`src/rtl/bit_permute_pkg.sv`:
```
// Shared types and mode encodings for the bit permutation unit.
package bit_permute_pkg;

  typedef logic [2:0] mode_t;

  localparam mode_t MODE_PASS  = 3'd0;
  localparam mode_t MODE_REV   = 3'd1;
  localparam mode_t MODE_BSWAP = 3'd2;
  localparam mode_t MODE_ROTL  = 3'd3;
  localparam mode_t MODE_ROTR  = 3'd4;
  localparam mode_t MODE_BREV8 = 3'd5;

endpackage

```
`src/rtl/bit_permute_core.sv`:
```
// Combinational bit permutation: reverse, byte swap, rotates and per-byte reverse.
module bit_permute_core
  import bit_permute_pkg::*;
#(
  parameter int unsigned WIDTH = 16,
  parameter int unsigned AMT_W = $clog2(WIDTH)
) (
  input  logic [WIDTH-1:0] data_i,
  input  mode_t            mode_i,
  input  logic [AMT_W-1:0] amt_i,
  output logic [WIDTH-1:0] result_o,
  output logic             err_o
);

  localparam int unsigned NBYTES = WIDTH / 8;

  logic [31:0]      sh;
  logic [WIDTH-1:0] rev;
  logic [WIDTH-1:0] bswap;
  logic [WIDTH-1:0] brev8;
  logic [WIDTH-1:0] rotl;
  logic [WIDTH-1:0] rotr;

  // Non-power-of-two widths can present amounts >= WIDTH.
  assign sh = 32'(amt_i) % WIDTH;

  // A shift by WIDTH yields zero, so amount 0 reduces to the operand itself.
  assign rotl = (data_i << sh) | (data_i >> (WIDTH - sh));
  assign rotr = (data_i >> sh) | (data_i << (WIDTH - sh));

  always_comb begin
    rev   = '0;
    bswap = '0;
    brev8 = '0;
    for (int i = 0; i < int'(WIDTH); i++) begin
      rev[i] = data_i[int'(WIDTH) - 1 - i];
    end
    for (int k = 0; k < int'(NBYTES); k++) begin
      bswap[8*(int'(NBYTES) - 1 - k) +: 8] = data_i[8*k +: 8];
      for (int b = 0; b < 8; b++) begin
        brev8[8*k + b] = data_i[8*k + 7 - b];
      end
    end
  end

  always_comb begin
    result_o = data_i;
    err_o    = 1'b0;
    case (mode_i)
      MODE_PASS:  result_o = data_i;
      MODE_REV:   result_o = rev;
      MODE_BSWAP: result_o = bswap;
      MODE_ROTL:  result_o = rotl;
      MODE_ROTR:  result_o = rotr;
      MODE_BREV8: result_o = brev8;
      default: begin
        result_o = data_i;
        err_o    = 1'b1;
      end
    endcase
  end

endmodule

```
`src/rtl/bit_permute_unit.sv`:
```
// Two-stage valid/ready pipeline around bit_permute_core.
module bit_permute_unit
  import bit_permute_pkg::*;
#(
  parameter int unsigned WIDTH = 16,
  parameter int unsigned AMT_W = $clog2(WIDTH)
) (
  input  logic             clk,
  input  logic             rst,
  input  logic             in_valid,
  output logic             in_ready,
  input  logic [WIDTH-1:0] in_data,
  input  mode_t            in_mode,
  input  logic [AMT_W-1:0] in_amt,
  output logic             out_valid,
  input  logic             out_ready,
  output logic [WIDTH-1:0] out_data,
  output logic             out_err
);

  if ((WIDTH < 8) || ((WIDTH % 8) != 0)) begin : gen_width_check
    $error("bit_permute_unit: WIDTH must be a multiple of 8 and at least 8");
  end

  logic             s1_valid_q;
  logic [WIDTH-1:0] s1_data_q;
  mode_t            s1_mode_q;
  logic [AMT_W-1:0] s1_amt_q;

  logic             s2_valid_q;
  logic [WIDTH-1:0] s2_data_q;
  logic             s2_err_q;

  logic [WIDTH-1:0] core_result;
  logic             core_err;
  logic             s1_adv;
  logic             s2_adv;

  assign s2_adv   = !s2_valid_q || out_ready;
  assign s1_adv   = !s1_valid_q || s2_adv;
  assign in_ready = s1_adv;

  bit_permute_core #(
    .WIDTH (WIDTH),
    .AMT_W (AMT_W)
  ) u_core (
    .data_i   (s1_data_q),
    .mode_i   (s1_mode_q),
    .amt_i    (s1_amt_q),
    .result_o (core_result),
    .err_o    (core_err)
  );

  always_ff @(posedge clk) begin
    if (rst) begin
      s1_valid_q <= 1'b0;
      s2_valid_q <= 1'b0;
      s2_data_q  <= '0;
      s2_err_q   <= 1'b0;
    end else begin
      if (s1_adv) begin
        s1_valid_q <= in_valid;
      end
      if (s2_adv) begin
        s2_valid_q <= s1_valid_q;
        // Keep the last result when S1 is empty; it is unqualified anyway.
        if (s1_valid_q) begin
          s2_data_q <= core_result;
          s2_err_q  <= core_err;
        end
      end
    end
  end

  // Operand registers need no reset: they are only consumed behind s1_valid_q.
  always_ff @(posedge clk) begin
    if (in_valid && s1_adv) begin
      s1_data_q <= in_data;
      s1_mode_q <= in_mode;
      s1_amt_q  <= in_amt;
    end
  end

  assign out_valid = s2_valid_q;
  assign out_data  = s2_data_q;
  assign out_err   = s2_err_q;

endmodule

```
`config.mk`:
```
export PLATFORM = asap7
export DESIGN_NAME = bit_permute_unit
export DESIGN_NICKNAME = d
export VERILOG_FILES = /design/src/rtl/bit_permute_pkg.sv /design/src/rtl/bit_permute_core.sv /design/src/rtl/bit_permute_unit.sv
export SDC_FILE = /design/constraint.sdc
export NUM_CORES = 1
export LEC_CHECK = 0
export BUFFER_PORTS_ARGS = -buffer_cell BUFx2_ASAP7_75t_R
export CAP_MARGIN = 25
export CORE_MARGIN = 1.5
export CORE_UTILIZATION = 62
export CORNER = WC
export CTS_CLUSTER_DIAMETER = 15
export DETAILED_ROUTE_END_ITERATION = 12
export PLACE_DENSITY = 0.84
export SYNTH_ARGS = -nofsm -noshare
export SYNTH_HDL_FRONTEND = slang
export SYNTH_SLANG_ARGS = --single-unit
```
`constraint.sdc`:
```
# times in ps, capacitances in fF
create_clock -name clk -period 660 [get_ports clk]
set_input_delay 99 -clock clk [delete_from_list [all_inputs] [get_ports clk]]
set_output_delay 99 -clock clk [all_outputs]
set_load 5 [all_outputs]
```
==> metrics.md, run 1 <==
| Metric | Value |
|---|---|
| Compound-Gate Fraction of Synth Area | 49.3% |
| Crit path launch type | flip-flop |
| Fin crit share | 88.4% |
| Global-route wire length before repair | 3.07 mm |
| DRT Pass-1 Iters | 4 |
| Count leader, synth | AO21x1 |
| Reg2Reg Setup Slack | 76 ps |
| Type of the most critical hold path | in2reg |
| Worst-Margin Slew | 212 ps |
| Worst Path Buf+Inv | 1 |
| Post-Syn Area | 73.1 um^2 |
| Largest net degree at the start of global routing | 58 |
| Post_cts resized | 0 |
| Hold bufs inserted after CTS | 0 |
| Total global-route track usage | 12.3% |
| Final HPWL DP | 1.58 mm |
| Cell mode on critical path | OA211x2 |
| Cell Rows | 39 |
| H-tree levels | 2 |
| Internal Power | 0.000155 W |
| XOR/XNOR Fraction of Synth Area | less than 1% |
| Post-synthesis sequential area ratio | 16.8% |
| Via count | 6902 |
| Die width | 13.9 um |
| RR Startpoint | s1_amt_q[0] |
| Synth Area per Inst | 0.112 um^2 |
| Sw Ratio | 41.7% |
| Status | completed |
| Clk slew on worst S/H paths | approximately 37 ps |
| Simple-gate portion of the synthesized area | between 20% and 30% |
| Worst hold start | rst |
| RSZ-0062 raised after global routing | false |
| Inst Count DP | 723 |
| Number of fillers in the final layout | 632 |
| Combinational power share | between 50% and 60% |
| Gpl congestion | roughly 0.70 |
| Classification of the worst setup path | reg2reg |
| Cell depth of the worst hold path | 2 |
| Yosys warnings | 1 |
| ANT cells | 0 |
| Worst-Skew Late Latency | about 84 ps |
| Initial Utilization | 64.3% |
| Yosys cell types | between 40 and 50 |
| I/O pin count | 46 |
| Post-synth top cells | AO21x1, OA211x2, BUFx2 |
| Fin crit period | 584 ps |
| Critical path's largest stage delay | 140 ps |
| Critical Path End Type | flip-flop |
| Port Buffers | 45 |
| Worst reg2reg path depth | 7 |
| DRC viols | 0 |
| Setup TNS | 0 ps |
| Sequential Power Share | 28.6% |
| P_sw | 0.000112 W |
| Share of the synthesized area in the top cell type | 16.8% |
| Slew headroom | 33.8% |
| Sink Count | 42 |
| Async SR Flop Fraction | 0% |
| Lkg Pwr | 833 nW |
| WP data required | 739 ps |
| PD cells | 3580 mW/mm^2 |
| Synth Register Bits | 42 |
| Synthesized Nets | roughly 680 |
| Largest delay share family, worst path | compound AO/OA/AOI/OAI gates |
| Ys flop type | DFFHQNx1 |
| Synth Instances | around 650 |
| Arrival @ worst endpoint | 662 ps |
| Adder-cell share of the synthesized area | 0% |
| Main combinational cell family by area after synthesis | compound AO/OA/AOI/OAI gates |
| Hold Path Sink | s1_valid_q |
| TritonCTS clock tree | done |
| Iter 0 DRT Violations | about 280 |
| CTS root buffer | BUFx4 |
| Share of layout cells above drive strength 1 | 43.2% |
| Dominant cell type by area after synthesis | DFFHQNx1 |
| Max-Cap Viols | 0 |
| Critical path cell sequence | INVx2 -> OA211x2 -> OR3x1 -> OA211x2 -> AO221x1 -> AO221x1 -> OA211x2 |
| Vias in the first global route | 5699 |
| Finished Layout Cells | 731 |
| Vias per inst | 9.44 |
| Clock buffer count from CTS | 5 |
| CP Max Fanout | 29 |
| Critical path's slowest cell | DFFHQNx3 |
| Die Ht | roughly 14 um |
| Core area | roughly 110 um^2 |
| Worst reg2reg endpoint | out_data[10] |
| Worst vdd ir | 2.28 mV |
| Slew Limit Fails | 0 |
| Total die area | 192 um^2 |
| FMAX | 1710 MHz |
| Worst Clk Skew | 5.62 ps |
| Clock share of power | 12.2% |
| WL/cell | approximately 2.8 um |
| Area contributors post-synth | DFFHQNx1, OA211x2, AO21x1, OA21x2, NOR2x1 |
| Area grow syn2layout | 2.41% |
| Postcts setup bufs | 0 |
| # setup viols final | 0 |
| Total gr overflow | 0 |
| Clk buf depth | 2 |
| Final wirelength | 2.05 mm |
| Final #Nets | 679 |
| Final ANT Viol Nets | 0 |
| Total Power | 0.000268 W |
| Final hold vios | 0 |
-- flip-flops by register name, indices dropped and copies added (netlist names) --
| name | cells |
|---|---|
| s1_valid_q | 1 |
| s1_mode_q | 3 |
| out_data | 16 |
| out_err | 1 |
| s1_data_q | 16 |
| s1_amt_q | 4 |
| out_valid | 1 |
-- cells by family after synthesis --
logic type | count (synthesis)
buffers and inverters | 121
XOR/XNOR | 4
AO/OA/AOI/OAI | 311
flip-flops | 42
AND/OR/NAND/NOR | 176
-- final cells by class --
class / count / area, um^2 / share of cell area (%)
Multi-Input combinational cell: 491 / 52.5 / 70.1
Sequential cell: 42 / 12.3 / 16.5
Timing Repair Buffer: 64 / 4.93 / 6.58
Tap cell: 78 / 2.27 / 3.04
Inverter: 48 / 2.11 / 2.82
Clock buffer: 7 / 0.656 / 0.877
Clock inverter: 1 / 0.0729 / 0.0974
-- through the flow --
| stage | area, um^2 | hold slack (ps) | utilization [%] | setup slack [ps] |
|---|---|---|---|---|
| floorplan | 73.1 | 84.8 | - | 173 |
| detailed placement | 74.1 | 90.3 | 65.2 | 96.0 |
| finish | 74.8 | 32.4 | 65.8 | 76.3 |
| CTS | 74.8 | 33.0 | 65.8 | 89.1 |
| global placement | 74.1 | 89.2 | 65.2 | 104 |
| global route | 74.8 | 31.0 | 65.8 | 70.1 |
-- worst max-delay path by stage --
stage          cells past startpoint           end  slack [ps]         from
2_1_floorplan                     10   out_data[6]         173  s1_amt_q[1]
3_3_place_gp                       7  out_data[10]         104  s1_amt_q[0]
3_5_place_dp                       8  out_data[10]          96  s1_amt_q[1]
4_1_cts                            8  out_data[10]          89  s1_amt_q[1]
5_1_grt                            7  out_data[10]          70  s1_amt_q[0]
6_report                           7  out_data[10]          76  s1_amt_q[0]
-- power by group through the flow --
stage	combinational, W	clock (W)	sequential [W]
final	0.000159	0.0000326	0.0000765
after global routing	0.000162	0.0000347	0.0000767
after CTS	0.000154	0.0000325	0.0000762
after detailed placement	0.000154	0	0.0000783
after global placement	0.000153	0	0.0000782
after floorplan	0.000144	0	0.0000708
-- layer usage --
layer	up-vias	wire [um]	track usage, %
M2	3434	606	27.6
M6	4	6	0.0951
M1	2404	-	-
M4	143	402	5.30
M3	905	930	23.3
M7	-	4	0.237
M5	12	102	3.59
-- cells in the final DEF, fill, tap and decap left out, types with 2 or more instances in the layout --
cell type	synthesis	final
AND2x2	34	34
AND3x1	10	10
AO211x2	3	3
AO21x1	90	90
AO221x1	18	18
AO222x2	2	2
AO22x1	8	8
AO32x1	12	12
AOI211x1	7	7
AOI21x1	6	6
AOI221x1	3	3
AOI22x1	2	2
BUFx2	54	62
BUFx4	0	5
BUFx6f	6	3
DFFHQNx1	42	39
DFFHQNx3	0	2
INVx1	47	47
NAND2x1	21	21
NAND2x2	2	2
NOR2x1	48	48
OA211x2	74	74
OA21x2	53	53
OA222x2	6	6
OA22x2	8	8
OA31x2	5	5
OAI21x1	10	10
OAI22x1	3	3
OR2x2	15	15
OR3x1	38	38
OR4x1	4	4
XNOR2x1	2	2
Power figures use the tool's default switching activity.
==> inputs of run 2 (changes only) <==
- CELL_PAD_IN_SITES_DETAIL_PLACEMENT: not set -> 2
- CELL_PAD_IN_SITES_GLOBAL_PLACEMENT: not set -> 2
- CORE_UTILIZATION: 62 -> 39
- PLACE_DENSITY: 0.84 -> not set
- PLACE_DENSITY_LB_ADDON: not set -> 0.1
==> metrics.md, run 2 (synthesized netlist as in run 1, its figures left out) <==
| Metric | Value |
|---|---|
| Status | completed |
| Cell Rows | 50 |
| M3 wire len | around 1.2 mm |
| Final ANT Viol Nets | 0 |
| DRT Pass-1 Iters | 4 |
| Share of layout cells above drive strength 1 | 43.3% |
| Crit path launch type | flip-flop |
| Commonest non-fill, non-tap cell in the layout | AO21x1 |
| Total global-route track usage | between 10% and 20% |
| Worst-Skew Late Latency | 89 ps |
| Final HPWL DP | 2.01 mm |
| Lkg Pwr | 848 nW |
| DRC viols | 0 |
| Final wirelength | 2.62 mm |
| P_sw | 0.000122 W |
| Sequential Power Share | 26.3% |
| Slew headroom | 32.5% |
| CP Max Fanout | 22 |
| Total Power | 0.000289 W |
| Postcts setup bufs | 0 |
| Total die area | 278 um^2 |
| Vias in the first global route | 6068 |
| Iter 0 DRT Violations | 213 |
| Sw Ratio | 42.1% |
| Gpl congestion | about 0.64 |
| Dpl ws | 89.2 ps |
| Routed wl M4 | 294 um |
| Port Buffers | 45 |
| CTS root buffer | BUFx4 |
| Critical Path End Type | flip-flop |
| Fin crit share | 88.5% |
| Combinational power share | between 50% and 60% |
| Final WS setup | 75.9 ps |
| Initial Utilization | between 30% and 40% |
| FMAX | 1710 MHz |
| WL/cell | 3.48 um |
| Final hold vios | 0 |
| Clock share of power | 17.0% |
| RSZ-0062 raised after global routing | false |
| Worst Clk Skew | about 7.2 ps |
| Fin crit period | 584 ps |
| Slew Limit Fails | 0 |
| Classification of the worst setup path | reg2reg |
| WP data required | 732 ps |
| Clk slew on worst S/H paths | approximately 47 ps |
| H-tree levels | 2 |
| Arrival @ worst endpoint | between 600 and 700 ps |
| Die Ht | 16.7 um |
| WL M2 | 998 um |
| Max-Cap Viols | 0 |
| Core area | 184 um^2 |
| Clk buf depth | 2 |
| Area grow syn2layout | 4.47% |
| Total gr overflow | 0 |
| Worst-Margin Slew | 216 ps |
| Setup TNS | 0 ps |
| Worst vdd ir | 0.858 mV |
| Post_cts resized | 0 |
| Type of the most critical hold path | in2reg |
| Clock buffer count from CTS | 5 |
| Internal Power | roughly 0.00017 W |
| ANT cells | 0 |
| Global-route wire length before repair | 3.79 mm |
| Final #Nets | between 600 and 700 |
| Die width | 16.7 um |
| I/O pin count | 46 |
| Vias per inst | about 9.0 |
| Via count | 6785 |
| Most frequent cells in the layout | AO21x1, OA211x2, BUFx2 |
| PD cells | 3780 mW/mm^2 |
| Sink Count | between 40 and 50 |
| Largest net degree at the start of global routing | 43 |
| TritonCTS clock tree | done |
| # setup viols final | 0 |
| Hold bufs inserted after CTS | 0 |
==> run 2: cell types whose count changed in the layout (fill, tap and decap cells not counted), sizes merged <==
cell / delta
CKINVDC: +1
==> run 2: final cells by class <==
cell class                      instances  area [um^2]
Clock buffer                            6        0.948
Multi-Input combinational cell        491         52.5
Timing Repair Buffer                   65         5.15
Inverter                               48         2.11
Tap cell                              100         2.92
Fill cell                            1220          108
Sequential cell                        42         12.3
Clock inverter                          2        0.423
==> run 2: metal layers <==
layer / vias to the layer above / share of wire, % / track usage (%)
M6: 0 / 0 / 0
M4: 61 / 11 / 3.32
M7: - / 0 / 0
M2: 3828 / 38 / 25.6
M3: 490 / 48 / 21.9
M5: 0 / 3.1 / 2.51
M1: 2406 / - / -
==> run 2: worst paths after layout <==
path / from / to / slack (ps) / cells past startpoint
setup / recovery: s1_amt_q[1] / out_data[13] / 76 / 9
hold / removal: rst / s1_valid_q / 25 / 2
setup reg to reg: s1_amt_q[1] / out_data[13] / 76 / 9
hold reg to reg: out_data[7] / out_data[7] / 90 / 1
==> run 2: critical path: stages (launching register included) <==
cell and delay [ps]:
DFFHQNx3 130, BUFx6f 63, BUFx6f 50, AND3x1 70, AND2x2 63, OR2x2 52, OA21x2 37, OA21x2 31
OA21x2 31, OA21x2 31
==> run 2: power by group through the flow <==
stage | combinational (W) | clock (W) | sequential [W]
finish | 0.000164 | 0.0000491 | 0.0000760
global route | 0.000168 | 0.0000520 | 0.0000766
CTS | 0.000161 | 0.0000499 | 0.0000759
detailed placement | 0.000161 | 0 | 0.0000783
global placement | 0.000160 | 0 | 0.0000781
floorplan | 0.000144 | 0 | 0.0000708
==> run 2: stage by stage <==
stage,util [%],instances,area [um^2],hold WS [ps]
2_1_floorplan,-,654,73.1,84.8
6_report,41.4,754,76.3,25.5
3_5_place_dp,40.6,746,75.0,89.6
3_3_place_gp,40.6,746,75.0,90.1
4_1_cts,41.4,754,76.3,23.8
5_1_grt,41.4,754,76.3,19.6
==> inputs of run 3 (changes only) <==
- CORE_UTILIZATION: 39 -> 35
- clock period: 660 -> 480 ps (I/O delays scaled with it)
==> metrics.md, run 3 (synthesized netlist as in run 1, its figures left out) <==
| Metric | Value |
|---|---|
| CTS root buffer | BUFx4 |
| RR Startpoint | s1_amt_q[1] |
| Total die area | 304 um^2 |
| Worst hold start | rst |
| Gpl congestion | 0.652 |
| Final #Nets | approximately 780 |
| Total global-route track usage | 11.2% |
| Reg2Reg Setup Slack | -38 ps |
| Crit path launch type | flip-flop |
| RSZ-0062 raised after global routing | true |
| # setup viols final | 16 |
| DRC viols | 0 |
| TritonCTS clock tree | done |
| Critical Path End Type | flip-flop |
| Share of layout cells above drive strength 1 | 52.1% |
| WP data required | 565 ps |
| Largest net degree at the start of global routing | 29 |
| FMAX | 1930 MHz |
| Worst reg2reg endpoint | out_data[10] |
| WL/cell | 3.34 um |
| DRT Pass-1 Iters | 4 |
| Final HPWL DP | about 2.3 mm |
| Initial Utilization | between 30 and 40% |
| Commonest non-fill, non-tap cell in the layout | BUFx2 |
| Vias per inst | approximately 8.5 |
| Via count | ~7300 |
| Worst-Margin Slew | 148 ps |
| Slew headroom | 53.7% |
| Core area | 206 um^2 |
| Die Ht | 17.4 um |
| Sink Count | 42 |
| H-tree levels | 2 |
| Worst Clk Skew | 5.82 ps |
| Setup TNS | -398 ps |
| Port Buffers | 45 |
| Worst vdd ir | around 1.5 mV |
| Type of the most critical hold path | in2reg |
| Hold Path Sink | s1_valid_q |
| Cell depth of the worst hold path | 2 |
| PD cells | 5060 mW/mm^2 |
| Iter 0 DRT Violations | slightly below 200 |
| Classification of the worst setup path | reg2reg |
| Status | finished, violations left |
| Cell Rows | 53 |
| Vias in the first global route | 6609 |
| Lkg Pwr | about 1000 nW |
| ANT cells | 0 |
| Worst-Skew Late Latency | 87 ps |
| Arrival @ worst endpoint | 602 ps |
| I/O pin count | 46 |
| Fin crit period | between 500 and 600 ps |
| Violations in the final reports | setup timing |
| Final hold vios | 0 |
| Area grow syn2layout | 17.9% |
| Final wirelength | between 2 and 3 mm |
| Most frequent cells in the layout | BUFx2, AO21x1, OA211x2 |
| Clk slew on worst S/H paths | between 40 and 50 ps |
| Clock buffer count from CTS | 5 |
| Fin crit share | 108% |
| Final ANT Viol Nets | 0 |
| Total gr overflow | 0 |
| Max-Cap Viols | 0 |
| CP Max Fanout | 28 |
| Slew Limit Fails | 0 |
| Final WS setup | -37.8 ps |
| Global-route wire length before repair | 4.14 mm |
| Clk buf depth | 2 |
| Die width | 17.4 um |
| Dpl ws | -41.6 ps |
| Worst reg2reg path depth | 8 |
-- run 3: metal layers --
| metal | wire, um | vias up | part of all wire [%] | global-route usage (%) |
|---|---|---|---|---|
| M1 | - | 2611 | - | - |
| M2 | 1160 | 4130 | 40 | 26.0 |
| M3 | 1380 | 515 | 48 | 23.0 |
| M4 | 282 | 66 | 9.8 | 3.17 |
| M5 | 61 | 0 | 2.1 | 1.79 |
| M6 | 0 | 0 | 0 | 0 |
| M7 | 0 | - | 0 | 0 |
-- run 3: worst max-delay path by stage --
stage	from	endpoint
2_1_floorplan	s1_amt_q[1]	out_data[6]
3_3_place_gp	s1_amt_q[1]	out_data[3]
3_5_place_dp	s1_amt_q[1]	out_data[3]
4_1_cts	s1_amt_q[1]	out_data[6]
5_1_grt	s1_amt_q[1]	out_data[10]
6_report	s1_amt_q[1]	out_data[10]
-- run 3: cell type report --
class,count,area [um^2]
fillers,1361,120
inverters,48,2.16
clock buffers,8,1.27
flip-flops and latches,42,12.3
multi-input cells,492,53.0
repair buffers,166,14.3
well taps,106,3.09
-- run 3: critical path: stages, from the launching register on --
cell and delay [ps]:
DFFHQNx3 140, BUFx12f 51, XOR2x2 46, OA211x2 60, OA21x2 39, OR2x2 37
AO221x1 43, AO221x1 43, OA211x2 54
-- run 3: power by group --
| group | internal (W) | switching (W) | total [W] | leakage [nW] |
|---|---|---|---|---|
| Combinational | 0.000130 | 0.000136 | 0.000267 | 874 |
| Sequential | 0.0000908 | 0.00000802 | 0.0000989 | 126 |
| Clock | 0.0000408 | 0.0000299 | 0.0000708 | 24.3 |
| Total | 0.000262 | 0.000174 | 0.000436 | 1020 |
-- run 3: through the flow --
step | cell area (um^2) | util, % | power, W | hold WS (ps) | instances
floorplan | 73.1 | - | 0.000295 | 63.3 | 654
global placement | 82.7 | 40.1 | 0.000353 | 90.2 | 845
detailed placement | 82.7 | 40.1 | 0.000355 | 89.9 | 845
CTS | 85.9 | 41.7 | 0.000432 | 2.66 | 861
global route | 86.2 | 41.8 | 0.000449 | 0.577 | 862
finish | 86.2 | 41.8 | 0.000436 | 2.74 | 862
-- run 3: repair_timing --
item	CTS	global route
cloned	4	0
endpoints found under the hold margin	0	0
setup buffers	4	1
endpoints found under the setup margin	16	16
resized for setup	25	8
hold buffers	0	0
pin swaps	7	7
